## src/rtl/vga_box_painter.sv

```systemverilog
`default_nettype none
// ============================================================================
// Module   : vga_box_painter
// Purpose  : Raster write-stream source for a VGA framebuffer. Sweeps every
//            pixel of the active area once per frame, painting a square box
//            in the foreground colour over a background colour. Between
//            frames the box steps diagonally and bounces off the screen edges.
//            The downstream side may stall the stream via valid/ready.
// Revision : 1.0 - initial release
// ============================================================================
module vga_box_painter #(
   parameter int H_W      = 11,
   parameter int V_W      = 11,
   parameter int COLOR_W  = 2,
   parameter int BOX_SIZE = 100,
   parameter int STEP     = 4,
   parameter int GAP_W    = 16
) (
   input  logic               clk_i,
   input  logic               arst_i,
   input  logic               enable_i,
   input  logic [H_W-1:0]     res_x_i,
   input  logic [V_W-1:0]     res_y_i,
   input  logic [GAP_W-1:0]   gap_i,
   input  logic [COLOR_W-1:0] fg_color_i,
   input  logic [COLOR_W-1:0] bg_color_i,
   input  logic               ready_i,
   output logic               we_o,
   output logic [H_W-1:0]     addr_x_o,
   output logic [V_W-1:0]     addr_y_o,
   output logic [COLOR_W-1:0] color_o,
   output logic               frame_done_o,
   output logic [H_W-1:0]     box_x_o,
   output logic [V_W-1:0]     box_y_o
);

   // -------------------------------------------------------------------------
   // Constants. Edge arithmetic is carried two bits wider than the coordinate
   // so box + BOX_SIZE + STEP can never wrap.
   // -------------------------------------------------------------------------
   localparam logic [H_W+1:0] c_BOX_XW  = (H_W+2)'(BOX_SIZE);
   localparam logic [H_W+1:0] c_STEP_XW = (H_W+2)'(STEP);
   localparam logic [V_W+1:0] c_BOX_YW  = (V_W+2)'(BOX_SIZE);
   localparam logic [V_W+1:0] c_STEP_YW = (V_W+2)'(STEP);
   localparam logic [H_W:0]   c_BOX_XC  = (H_W+1)'(BOX_SIZE);
   localparam logic [V_W:0]   c_BOX_YC  = (V_W+1)'(BOX_SIZE);

   typedef enum logic [1:0] {
      S_IDLE = 2'd0,
      S_SCAN = 2'd1,
      S_MOVE = 2'd2,
      S_WAIT = 2'd3
   } state_t;

   state_t               r_state;
   state_t               w_state_nxt;

   // Frame-latched configuration
   logic [H_W-1:0]       r_res_x;
   logic [V_W-1:0]       r_res_y;
   logic [GAP_W-1:0]     r_gap;
   logic [GAP_W-1:0]     r_gap_cnt;

   // Write stream
   logic                 r_we;
   logic [H_W-1:0]       r_x;
   logic [V_W-1:0]       r_y;
   logic                 r_frame_done;

   // Box position and direction (1 = moving towards larger coordinates)
   logic [H_W-1:0]       r_box_x;
   logic [V_W-1:0]       r_box_y;
   logic                 r_dir_x;
   logic                 r_dir_y;
   logic [H_W-1:0]       w_box_x_nxt;
   logic [V_W-1:0]       w_box_y_nxt;
   logic                 w_dir_x_nxt;
   logic                 w_dir_y_nxt;

   // Control decodes
   logic                 w_xfer;
   logic                 w_last_x;
   logic                 w_last_y;
   logic                 w_frame_end;
   logic                 w_gap_end;
   logic                 w_start;

   // Extended operands for bounce and colour comparisons
   logic [H_W+1:0]       w_res_x_ext;
   logic [H_W+1:0]       w_bx_ext;
   logic [V_W+1:0]       w_res_y_ext;
   logic [V_W+1:0]       w_by_ext;
   logic [H_W:0]         w_x_c;
   logic [H_W:0]         w_bx_c;
   logic [V_W:0]         w_y_c;
   logic [V_W:0]         w_by_c;
   logic                 w_in_x;
   logic                 w_in_y;

   assign w_xfer      = r_we & ready_i;
   assign w_last_x    = (r_x == r_res_x - H_W'(1));
   assign w_last_y    = (r_y == r_res_y - V_W'(1));
   assign w_frame_end = (r_state == S_SCAN) & w_xfer & w_last_x & w_last_y;
   assign w_gap_end   = (r_gap_cnt == r_gap);

   // State register
   always_ff @(posedge clk_i or posedge arst_i) begin
      if (arst_i) begin
         r_state <= S_IDLE;
      end else begin
         r_state <= w_state_nxt;
      end
   end

   // Next-state decode; w_start marks a frame launch (config latch + addr 0,0)
   always_comb begin
      w_state_nxt = r_state;
      w_start     = 1'b0;
      case (r_state)
         S_IDLE: begin
            if (enable_i) begin
               w_state_nxt = S_SCAN;
               w_start     = 1'b1;
            end
         end
         S_SCAN: begin
            if (w_frame_end) begin
               w_state_nxt = S_MOVE;
            end
         end
         S_MOVE: begin
            w_state_nxt = S_WAIT;
         end
         S_WAIT: begin
            if (w_gap_end) begin
               if (enable_i) begin
                  w_state_nxt = S_SCAN;
                  w_start     = 1'b1;
               end else begin
                  w_state_nxt = S_IDLE;
               end
            end
         end
         default: begin
            w_state_nxt = S_IDLE;
         end
      endcase
   end

   // Raster address generation, frame configuration latch and done pulse
   always_ff @(posedge clk_i or posedge arst_i) begin
      if (arst_i) begin
         r_res_x      <= '0;
         r_res_y      <= '0;
         r_gap        <= '0;
         r_we         <= 1'b0;
         r_x          <= '0;
         r_y          <= '0;
         r_frame_done <= 1'b0;
      end else begin
         r_frame_done <= w_frame_end;
         if (w_start) begin
            r_res_x <= res_x_i;
            r_res_y <= res_y_i;
            r_gap   <= gap_i;
            r_x     <= '0;
            r_y     <= '0;
            r_we    <= 1'b1;
         end else if ((r_state == S_SCAN) && w_xfer) begin
            if (w_last_x) begin
               r_x <= '0;
               if (w_last_y) begin
                  r_y  <= '0;
                  r_we <= 1'b0;
               end else begin
                  r_y <= r_y + V_W'(1);
               end
            end else begin
               r_x <= r_x + H_W'(1);
            end
         end
      end
   end

   // Inter-frame wait counter: cleared in MOVE, counts up to the latched gap
   always_ff @(posedge clk_i or posedge arst_i) begin
      if (arst_i) begin
         r_gap_cnt <= '0;
      end else if (r_state == S_MOVE) begin
         r_gap_cnt <= '0;
      end else if ((r_state == S_WAIT) && !w_gap_end) begin
         r_gap_cnt <= r_gap_cnt + GAP_W'(1);
      end
   end

   assign w_res_x_ext = {2'b00, r_res_x};
   assign w_bx_ext    = {2'b00, r_box_x};
   assign w_res_y_ext = {2'b00, r_res_y};
   assign w_by_ext    = {2'b00, r_box_y};

   // Horizontal bounce: clamp to the far edge or zero and reverse direction
   always_comb begin
      w_box_x_nxt = r_box_x;
      w_dir_x_nxt = r_dir_x;
      if (w_res_x_ext < c_BOX_XW) begin
         w_box_x_nxt = '0;
      end else if (r_dir_x) begin
         if (w_bx_ext + c_BOX_XW + c_STEP_XW >= w_res_x_ext) begin
            w_box_x_nxt = r_res_x - H_W'(BOX_SIZE);
            w_dir_x_nxt = 1'b0;
         end else begin
            w_box_x_nxt = r_box_x + H_W'(STEP);
         end
      end else begin
         if (w_bx_ext < c_STEP_XW) begin
            w_box_x_nxt = '0;
            w_dir_x_nxt = 1'b1;
         end else begin
            w_box_x_nxt = r_box_x - H_W'(STEP);
         end
      end
   end

   // Vertical bounce: same rule as horizontal, against the latched height
   always_comb begin
      w_box_y_nxt = r_box_y;
      w_dir_y_nxt = r_dir_y;
      if (w_res_y_ext < c_BOX_YW) begin
         w_box_y_nxt = '0;
      end else if (r_dir_y) begin
         if (w_by_ext + c_BOX_YW + c_STEP_YW >= w_res_y_ext) begin
            w_box_y_nxt = r_res_y - V_W'(BOX_SIZE);
            w_dir_y_nxt = 1'b0;
         end else begin
            w_box_y_nxt = r_box_y + V_W'(STEP);
         end
      end else begin
         if (w_by_ext < c_STEP_YW) begin
            w_box_y_nxt = '0;
            w_dir_y_nxt = 1'b1;
         end else begin
            w_box_y_nxt = r_box_y - V_W'(STEP);
         end
      end
   end

   // Box position register, advanced once per frame in MOVE
   always_ff @(posedge clk_i or posedge arst_i) begin
      if (arst_i) begin
         r_box_x <= '0;
         r_box_y <= '0;
         r_dir_x <= 1'b1;
         r_dir_y <= 1'b1;
      end else if (r_state == S_MOVE) begin
         r_box_x <= w_box_x_nxt;
         r_box_y <= w_box_y_nxt;
         r_dir_x <= w_dir_x_nxt;
         r_dir_y <= w_dir_y_nxt;
      end
   end

   // Colour tracks the presented address; forced to zero when no write is valid
   assign w_x_c  = {1'b0, r_x};
   assign w_bx_c = {1'b0, r_box_x};
   assign w_y_c  = {1'b0, r_y};
   assign w_by_c = {1'b0, r_box_y};
   assign w_in_x = (w_x_c >= w_bx_c) && (w_x_c < w_bx_c + c_BOX_XC);
   assign w_in_y = (w_y_c >= w_by_c) && (w_y_c < w_by_c + c_BOX_YC);

   assign color_o      = !r_we ? '0 : ((w_in_x && w_in_y) ? fg_color_i : bg_color_i);
   assign we_o         = r_we;
   assign addr_x_o     = r_x;
   assign addr_y_o     = r_y;
   assign frame_done_o = r_frame_done;
   assign box_x_o      = r_box_x;
   assign box_y_o      = r_box_y;

endmodule
`default_nettype wire

```

## config.mk

```make
export PLATFORM = ihp-sg13g2
export DESIGN_NAME = vga_box_painter
export DESIGN_NICKNAME = d
export VERILOG_FILES = /design/src/rtl/vga_box_painter.sv
export SDC_FILE = /design/constraint.sdc
export NUM_CORES = 1
export LEC_CHECK = 0
export ABC_AREA = 1
export BUFFER_PORTS_ARGS = -buffer_cell sg13g2_buf_4
export CAP_MARGIN = 0
export CORE_MARGIN = 20
export CORE_UTILIZATION = 55
export CTS_BUF_LIST = sg13g2_buf_4 sg13g2_buf_8
export DETAILED_ROUTE_END_ITERATION = 10
export GPL_TIMING_DRIVEN = 0
export PLACE_DENSITY_LB_ADDON = 0.1
export SETUP_SLACK_MARGIN = 0.15
export SYNTH_ARGS = -nofsm -noshare
export SYNTH_HDL_FRONTEND = slang
export SYNTH_SLANG_ARGS = --single-unit
export TNS_END_PERCENT = 5
```

## constraint.sdc

```tcl
create_clock -name clk_i -period 3.07 [get_ports clk_i]
set_input_delay 0.4605 -clock clk_i [delete_from_list [all_inputs] [get_ports clk_i]]
set_output_delay 0.4605 -clock clk_i [all_outputs]
set_load 0.01 [all_outputs]
```

==> results of run 1 <==
==> metal layers <==
metal | part of all wire | vias to the layer above | global-route usage
Metal5 | 0 | - | 0
Metal4 | 0.040 | 0 | 0
Metal2 | 0.53 | 3218 | 0.259
Metal1 | - | 3894 | -
Metal3 | 0.43 | 169 | 0.159
==> through the flow <==
stage / hold slack (ns) / setup TNS [ns]
3_3_place_gp: 0.302 / -15.38
6_report: 0.311 / 0
4_1_cts: 0.318 / 0
5_1_grt: 0.335 / 0
3_5_place_dp: 0.309 / 0
2_1_floorplan: 0.280 / 0
==> path summary, 6_finish.rpt <==
check	from	to	depth (start not counted)
worst min register to register	r_gap[1]$_DFFE_PP0P_	r_gap[1]$_DFFE_PP0P_	2
min in group asynchronous	arst_i	r_res_y[7]$_DFFE_PP0P_	3
worst min-delay path	r_gap[1]$_DFFE_PP0P_	r_gap[1]$_DFFE_PP0P_	2
max in group asynchronous	arst_i	r_gap_cnt[5]$_DFFE_PP0P_	6
worst max-delay path	box_y_o[2]$_DFFE_PP0P_	color_o[0]	16
worst max register to register	box_x_o[7]$_DFFE_PP0P_	box_x_o[10]$_DFFE_PP0P_	18
==> kinds of logic after synthesis <==
family | after synthesis | synth area share
simple gates | 513 | 0.298
xor+xnor | 96 | 0.101
compound gates | 170 | 0.118
flops | 104 | 0.370
mux | 17 | 0.0224
buf+inv | 182 | 0.0903
==> synth_stat cells (7+ instances only) <==
master / count
xnor2_1: 83
buf_4: 10
nor3_1: 28
a21oi_1: 89
nand4_1: 8
nand2b_1: 13
a22oi_1: 27
buf_2: 9
nand3_1: 75
nor2b_1: 13
nor2_2: 7
nand2_1: 224
xor2_1: 13
inv_1: 119
o21ai_1: 47
mux2_1: 17
buf_1: 37
dfrbpq_1: 104
nor2_1: 127
==> registers in the layout, indices dropped and copies added (netlist names), 11 cells and up <==
register	flops
addr_x_o	11
box_x_o	11
addr_y_o	11
r_res_y	11
r_res_x	11
box_y_o	11
r_gap_cnt	16
r_gap	16
==> area by class of cell <==
cell class | instances | area (sq um)
fillers | 1324 | 8560
multi-input cells | 796 | 7430
flip-flops and latches | 104 | 5090
repair buffers | 142 | 1710
inverters | 123 | 677
plain buffers | 59 | 566
clock buffers | 17 | 401
clock inverters | 8 | 43.5
==> power by group through the flow <==
stage | clock (mW) | sequential, mW | combinational (mW)
after detailed placement | 0 | 1.78 | 0.0590
final | 0.756 | 1.77 | 0.0585
after global routing | 0.830 | 1.76 | 0.0630
after CTS | 0.774 | 1.77 | 0.0593
after global placement | 0 | 1.80 | 0.0519
after floorplan | 0 | 1.79 | 0.0144
==> worst max-delay path, delay by kind of cell (launching register included) <==
kind            cells  cell delay, ns
flops               1            0.22
buf+inv             3            0.44
simple gates       11            1.05
compound gates      2            0.15
==> metrics.csv, run 1 <==
metric;value;unit
CP Capture Type;output port;
antenna violations before repair;0;
TritonCTS sink count;104;
pre-CTS WS;0.786;ns
first-pass GRT wire length;46.2;mm
Antenna diodes;0;
Min Clock Period, post-route;2.55;ns
io pins;94;
fin util;0.650;
Wirelength per Cell;23.6;um
Die Height;198;um
critical path required time;2.61;ns
Syn Nets;1128;
sw frac;0.144;
CTS Buf Count;17;
Hold WC Path Type;reg2reg;
Post-CTS Setup Bufs;0;
Synth area leader;dfrbpq_1;
Final ANT Viol Nets;0;
synth top area cells;dfrbpq_1 (37%), nand2_1 (12%), xnor2_1 (8.8%), nor2_1 (6.7%), a21oi_1 (5.9%);
power share of the sequential group;0.684;
Slowest-stage cell, CP;dfrbpq_1;
Vias;7281;
tap cells;0;
Tot GR Track Use;0.101;
Worst-path clk slew;0.04;ns
Pleak;617;nW
Final HPWL DP;24.1;mm
clock latency on the worst-skew pair;0.24;ns
Non-Filler Instances;1249;
Critical Path Fanout Max;8;
dpl cell area;0.0155;sq mm
maxcap violations;0;
Synth top area share;0.370;
P_int;2.21;mW
failing checks;fanout limit;
area delta synth->final;15.6;%
Port-buffer cells;93;
Final setup viols;0;
Critical Path Max Stage Delay;0.22;ns
critical path class;reg2out;
Final Net Count;1289;
RSZ-0062 raised after global routing;no;
Worst Max-Slew Pin Slew;0.285;ns
period utilization;0.831;
CP dominant cell by count;nand2_1;
Pwr Total;2.58;mW
Synth Flop Type;dfrbpq_1;
Slew HR;0.886;
commonest cells after routing, fill and taps aside;nand2_1 (224), inv_1 (127), nor2_1 (127), dfrbpq_1 (104), buf_4 (103);
Clock Path Buffers;2;
DP Cell Count;1224;
H-tree Lvls;4;
Syn Inst Count;1082;
Starting Density;0.562;
YS warnings;1;
Metal4 wire length;1.17;mm
1st-iter DRT viols;494;
Max Slew Vio Count;0;
Routability Congestion;0.531;
share of layout cells above drive strength 1;0.124;
status;finished, violations left;
max-fanout violation count;1;
Post-CTS Resized;0;
Die Span X;198;um
Clk pwr share;0.293;
Netlist cell types;29;
number of global-route vias before repair;7214;
commonest non-fill, non-tap cell in the layout;nand2_1;
Max IR drop VDD;0.00560;V
flop-to-flop setup slack;0.81;ns
fmax;0.392;GHz
Hold Buf Count CTS;0;
TritonCTS clock tree;built;
Final Hold Vio Count;0;
Finished Cell Area;0.0159;sq mm
largest net degree at the start of global routing;17;
syn avg cell area;12.7;sq um
NetSw;0.371;mW
mapped cell area;0.0138;sq mm
Die ar.;0.0393;sq mm
CP arrival;2.09;ns
sequential area share after synthesis;0.370;
vias per std cell;5.83;
core footprint;0.0245;sq mm
Worst Skew;0.00688;ns
Metal2 wire length;15.5;mm
Pre-antenna DRT Iters;4;
# DRC;0;
cells along the critical path;buf_1 -> buf_1 -> nand2_1 -> nand3_1 -> nand2_1 -> nor2_1 -> nand2_1 -> nand3_1 -> o21ai_1 -> a21oi_1 -> nand2_1 -> nor2b_1 -> nand2_1 -> nand2b_1 -> nor2b_1 -> buf_4;
Gate power share;0.023;
startpoint types;flop;
Pwr per Cell Area;162;mW/mm^2
Yosys reg bits;104;
setup ws final;0.520;ns
Overflow after GRT;0;
std cell rows;41;
Root Buffer;buf_8;
WL Metal3;12.8;mm
final WL;29.4;mm
(Power assumes the default switching activity.)
==> inputs of run 2 (changes only) <==
==> constraint.sdc (replaced) <==
create_clock -name clk_i -period 2.39 [get_ports clk_i]
set_input_delay 0.3585 -clock clk_i [delete_from_list [all_inputs] [get_ports clk_i]]
set_output_delay 0.3585 -clock clk_i [all_outputs]
set_load 0.01 [all_outputs]
==> metrics.csv, run 2 (same netlist as run 1, synthesis figures left out) <==
metric;value;unit;change
Pwr per Cell Area;206;mW/mm^2;was 162 mW/mm^2
io pins;94;;unchanged
GR peak layer;Metal2;;unchanged
Wirelength per Cell;23.7;um;was 23.6 um
RSZ-0062 raised after global routing;yes;;was no
number of global-route vias before repair;7251;;was 7,214
std cell rows;41;;unchanged
Final Net Count;1296;;was 1,289
Critical Path Max Stage Delay;0.25;ns;was 0.22 ns
Worst Max-Slew Pin Slew;0.249;ns;was 0.285 ns
Final Hold Vio Count;0;;unchanged
TritonCTS sink count;104;;unchanged
maxcap violations;0;;unchanged
area delta synth->final;17.2;%;was 15.6%
Worst Skew;0.00608;ns;was 0.00688 ns
Die ar.;0.0393;sq mm;unchanged
share of layout cells above drive strength 1;0.149;;was 0.124
startpoint types;flop;;unchanged
CP arrival;1.79;ns;was 2.09 ns
H-tree Lvls;4;;unchanged
Overflow after GRT;0;;unchanged
Final setup viols;0;;unchanged
Vias;7402;;was 7,281
Die Height;198;um;unchanged
Metal2 Usage GRT;0.261;;was 0.259
biggest regs;r_gap: 16 flops, r_gap_cnt: 16 flops;;unchanged
GR Util Metal4;0.000570;;was 0
# DRC;0;;unchanged
fin util;0.659;;was 0.650
Clock Path Buffers;2;;unchanged
final WL;29.8;mm;was 29.4 mm
critical path required time;2.03;ns;was 2.61 ns
Pleak;606;nW;was 617 nW
Die Span X;198;um;unchanged
max-fanout violation count;1;;unchanged
Antenna diodes;0;;unchanged
Worst-path clk slew;0.04;ns;about the same
1st-iter DRT viols;471;;was 494
period utilization;0.897;;
Slew HR;0.901;;was 0.886
CTS Buf Count;17;;unchanged
Pre-antenna DRT Iters;5;;was 4
Slowest-stage cell, CP;dfrbpq_1;;unchanged
vias per std cell;5.89;;was 5.83
Max Slew Vio Count;0;;unchanged
commonest non-fill, non-tap cell in the layout;nand2_1;;unchanged
Min Clock Period, post-route;2.14;ns;
first-pass GRT wire length;47.0;mm;was 46.2 mm
Routability Congestion;0.530;;was 0.531
Starting Density;0.562;;unchanged
commonest cells after routing, fill and taps aside;nand2_1 (214), inv_1 (124), nor2_1 (124), buf_4 (106), dfrbpq_1 (101);;was nand2_1 (224), inv_1 (127), nor2_1 (127), dfrbpq_1 (104), buf_4 (103)
clock latency on the worst-skew pair;0.24;ns;about the same
core footprint;0.0245;sq mm;unchanged
critical path class;reg2out;;unchanged
flop-to-flop setup slack;0.33;ns;was 0.81 ns
Fin Setup TNS;0;ns;unchanged
status;finished, violations left;;unchanged
antenna violations before repair;0;;unchanged
Port-buffer cells;93;;unchanged
Root Buffer;buf_8;;unchanged
Metal3 Usage GRT;0.161;;was 0.159
CP dominant cell by count;nand2_1;;unchanged
Hold WC Path Type;in2reg;;was reg2reg
Max IR drop VDD;0.0129;V;was 0.00560 V
Fill cells;1333;;was 1,324
TritonCTS clock tree;built;;unchanged
CP Capture Type;output port;;unchanged
tap cells;0;;unchanged
fmax;0.466;GHz;
largest net degree at the start of global routing;17;;unchanged
Final ANT Viol Nets;0;;unchanged
Final HPWL DP;24.2;mm;was 24.1 mm
Tot GR Track Use;0.103;;was 0.101
Critical Path Fanout Max;6;;was 8
cells along the critical path;inv_1 -> nor2_2 -> nand2_1 -> nand2_1 -> nor2_1 -> nor2_1 -> nand2_1 -> nand2_1 -> nand2_1 -> nand2_1 -> nand2_1 -> nand2_1 -> nand2_1 -> nand2_2 -> nand2_2 -> nand2b_1 -> nor2b_1 -> buf_4;;was buf_1 -> buf_1 -> nand2_1 -> nand3_1 -> nand2_1 -> nor2_1 -> nand2_1 -> nand3_1 -> o21ai_1 -> a21oi_1 -> nand2_1 -> nor2b_1 -> nand2_1 -> nand2b_1 -> nor2b_1 -> buf_4
Hold Buf Count CTS;0;;unchanged
failing checks;fanout limit;;unchanged
run 2: repair_timing:
| action | 4_1_cts | 5_1_grt |
|---|---|---|
| cloned | 0 | 0 |
| resized for setup | 5 | 30 |
| endpoints found under the setup margin | 10 | 28 |
| pin swaps | 0 | 2 |
| setup buffers | 1 | 6 |
run 2: metrics by stage:
stage	hold slack (ns)	cells	setup WS, ns	instance area [sq um]	power [mW]
4_1_cts	0.281	1250	0.137	15900	3.34
3_5_place_dp	0.308	1224	0.134	15500	2.37
2_1_floorplan	0.280	1082	0.645	13800	2.31
5_1_grt	0.275	1256	0.0622	16100	3.41
6_report	0.294	1256	0.246	16100	3.32
3_3_place_gp	0.302	1175	0.327	15100	2.36
run 2: cell type report:
cell class                 instances  area [sq um]  share of cell area
buffer                            59           608              0.0377
clock buffer                      17           401              0.0249
clock inverter                     8          43.5             0.00270
inverter                         123           682              0.0423
multi-input combinational        796          7500               0.465
sequential                       104          5100               0.316
timing repair buffer             149          1790               0.111
run 2: layer usage:
layer,share of wire,wire [um],vias up
Metal1,-,-,3899
Metal2,0.53,15800,3323
Metal3,0.43,13000,180
Metal4,0.035,1040,0
Metal5,0,0,-
run 2: worst max-delay path: cells and delay by family (launching register included):
kind,cells,cell delay (ns)
buffers and inverters,2,0.23
DFF,1,0.25
and+or+nand+nor,16,1.05
run 2: power breakdown:
group	switching, mW	internal, mW
registers	0	2.27
clock network	0.449	0.529
logic	0.0342	0.0409
total	0.483	2.84
run 2: worst paths after layout:
check                                                from                      end  cells after the start
worst max register to register  r_gap_cnt[10]$_DFFE_PP0P_  addr_y_o[1]$_DFFE_PP0P_                     15
max in group asynchronous                          arst_i  addr_y_o[2]$_DFFE_PP0P_                      5
worst min-delay path                           res_y_i[5]   r_res_y[5]$_DFFE_PP0P_                      3
worst min register to register       r_gap[1]$_DFFE_PP0P_     r_gap[1]$_DFFE_PP0P_                      2
min in group asynchronous                          arst_i         we_o$_DFFE_PP0P_                      3
worst max-delay path               box_x_o[5]$_DFFE_PP0P_               color_o[0]                     18
==> inputs of run 3 (changes only) <==
--- a/config.mk
+++ b/config.mk
@@ -13,7 +13,8 @@
 export CTS_BUF_LIST = sg13g2_buf_4 sg13g2_buf_8
 export DETAILED_ROUTE_END_ITERATION = 10
 export GPL_TIMING_DRIVEN = 0
-export PLACE_DENSITY_LB_ADDON = 0.1
+export MAX_ROUTING_LAYER = Metal4
+export PLACE_DENSITY = 0.75
 export SETUP_SLACK_MARGIN = 0.15
 export SYNTH_ARGS = -nofsm -noshare
 export SYNTH_HDL_FRONTEND = slang
==> metrics.csv, run 3 (same netlist as run 1, synthesis figures left out) <==
metric;value;unit;change
status;finished, violations left;;unchanged
failing checks;fanout limit;;unchanged
TritonCTS clock tree;built;;unchanged
Critical Path Max Stage Delay;0.20;ns;was 0.25 ns
Die Span X;198;um;unchanged
Final Hold Vio Count;0;;unchanged
io pins;94;;unchanged
startpoint types;flop;;unchanged
Vias;7338;;was 7,402
Reg2Reg Depth;16;;was 15
Worst Max-Slew Pin Slew;0.267;ns;was 0.249 ns
Final ANT Viol Nets;0;;unchanged
CP arrival;1.79;ns;about the same
Min Clock Period, post-route;2.15;ns;was 2.14 ns
H-tree Lvls;4;;unchanged
CP dominant cell by count;nand2_1;;unchanged
Worst Skew;0.00768;ns;was 0.00608 ns
critical path class;reg2out;;unchanged
Die Height;198;um;unchanged
Max IR drop VDD;0.00856;V;was 0.0129 V
Pwr Total;3.32;mW;about the same
Final Net Count;1301;;was 1,296
Slew HR;0.894;;was 0.901
area delta synth->final;17.6;%;was 17.2%
period utilization;0.900;;was 0.897
antenna violations before repair;0;;unchanged
Starting Density;0.562;;unchanged
Critical Path Fanout Max;4;;was 6
first-pass GRT wire length;47.3;mm;was 47.0 mm
Root Buffer;buf_8;;unchanged
commonest cells after routing, fill and taps aside;nand2_1 (214), nor2_1 (123), inv_1 (122), buf_4 (102), dfrbpq_1 (100);;was nand2_1 (214), inv_1 (124), nor2_1 (124), buf_4 (106), dfrbpq_1 (101)
tap cells;0;;unchanged
share of layout cells above drive strength 1;0.151;;was 0.149
Worst-path clk slew;0.03;ns;was 0.04 ns
1st-iter DRT viols;391;;was 471
maxcap violations;0;;unchanged
commonest non-fill, non-tap cell in the layout;nand2_1;;unchanged
TritonCTS sink count;104;;unchanged
Pwr per Cell Area;205;mW/mm^2;was 206 mW/mm^2
Overflow after GRT;0;;unchanged
Tot GR Track Use;0.144;;was 0.103
Fill cells;1339;;was 1,333
final WL;30.0;mm;was 29.8 mm
hold path depth;3;;unchanged
largest net degree at the start of global routing;17;;unchanged
# DRC;0;;unchanged
Slowest-stage cell, CP;dfrbpq_2;;was dfrbpq_1
Die ar.;0.0393;sq mm;unchanged
CP Capture Type;output port;;unchanged
critical path required time;2.03;ns;about the same
biggest regs;r_gap: 16 flops, r_gap_cnt: 16 flops;;unchanged
Clock Path Buffers;2;;unchanged
Final setup viols;0;;unchanged
max-fanout violation count;1;;unchanged
RSZ-0062 raised after global routing;yes;;unchanged
Pleak;603;nW;was 606 nW
vias per std cell;5.82;;was 5.89
Wirelength per Cell;23.8;um;was 23.7 um
Hold Buf Count CTS;0;;unchanged
core footprint;0.0245;sq mm;unchanged
number of global-route vias before repair;7361;;was 7,251
Max Slew Vio Count;0;;unchanged
clock latency on the worst-skew pair;0.24;ns;about the same
Port-buffer cells;93;;unchanged
Final HPWL DP;24.5;mm;was 24.2 mm
Fin Setup TNS;0;ns;unchanged
CTS Buf Count;17;;unchanged
cells along the critical path;buf_1 -> nor2_1 -> inv_1 -> nand2_2 -> nand2_1 -> nor2b_1 -> nand2_1 -> nand2_1 -> nand2_1 -> nand2_1 -> nand2_1 -> nand2_1 -> nand2_1 -> nand2_1 -> nor2b_2 -> nand2_2 -> nand2b_1 -> nor2b_2 -> buf_8;;was inv_1 -> nor2_2 -> nand2_1 -> nand2_1 -> nor2_1 -> nor2_1 -> nand2_1 -> nand2_1 -> nand2_1 -> nand2_1 -> nand2_1 -> nand2_1 -> nand2_1 -> nand2_2 -> nand2_2 -> nand2b_1 -> nor2b_1 -> buf_4
std cell rows;41;;unchanged
Pre-antenna DRT Iters;4;;was 5
Routability Congestion;0.653;;was 0.530
Hold WC Path Type;in2reg;;unchanged
fmax;0.465;GHz;was 0.466 GHz
Antenna diodes;0;;unchanged
run 3: report_power, final:
group          internal (mW)  total, mW  switching [mW]
clock network          0.529      0.978           0.448
logic                 0.0409     0.0760          0.0349
registers               2.27       2.27               0
total                   2.84       3.32           0.483
run 3: worst paths after layout:
path | startpoint | end | slack (ns)
setup / recovery | box_y_o[2]$_DFFE_PP0P_ | color_o[0] | 0.24
hold / removal | res_x_i[3] | r_res_x[3]$_DFFE_PP0P_ | 0.30
setup reg to reg | box_x_o[7]$_DFFE_PP0P_ | box_x_o[7]$_DFFE_PP0P_ | 0.29
hold reg to reg | r_gap[1]$_DFFE_PP0P_ | r_gap[1]$_DFFE_PP0P_ | 0.32
max in group asynchronous | arst_i | addr_x_o[3]$_DFFE_PP0P_ | 1.27
min in group asynchronous | arst_i | r_dir_x$_DFFE_PP1P_ | 0.51
run 3: per-stage QoR:
step	std cells	util	setup slack, ns	hold WS [ns]	cell area [sq um]
floorplan	1082	-	0.645	0.280	13800
global placement	1175	0.618	0.304	0.295	15100
detailed placement	1223	0.632	0.219	0.305	15500
CTS	1250	0.652	0.153	0.277	16000
global route	1261	0.661	0.0638	0.275	16200
finish	1261	0.661	0.239	0.296	16200
run 3: critical path: cells and delay by family, from the launching register on:
kind / cells / cell delay [ns]
buffers and inverters: 3 / 0.25
flip-flops: 1 / 0.20
AND/OR/NAND/NOR: 16 / 1.11
run 3: final cells by class:
type	count	area, sq um	share of cell area
Timing Repair Buffer	154	1840	0.114
Buffer	59	617	0.0381
Inverter	123	686	0.0424
Clock buffer	17	401	0.0248
Multi-Input combinational cell	796	7500	0.463
Clock inverter	8	43.5	0.00269
Sequential cell	104	5100	0.315
run 3: timing repair:
| action | CTS | global route |
|---|---|---|
| pin swaps | 1 | 13 |
| setup buffers | 2 | 11 |
| gates resized for setup | 12 | 31 |
| setup endpoints to repair | 2 | 23 |
run 3: layer usage:
| layer | vias to the layer above | global-route usage | wire length (um) |
|---|---|---|---|
| Metal3 | 170 | 0.173 | 13900 |
| Metal5 | - | - | 0 |
| Metal4 | 0 | 0 | 937 |
| Metal1 | 3917 | - | - |
| Metal2 | 3251 | 0.249 | 15200 |
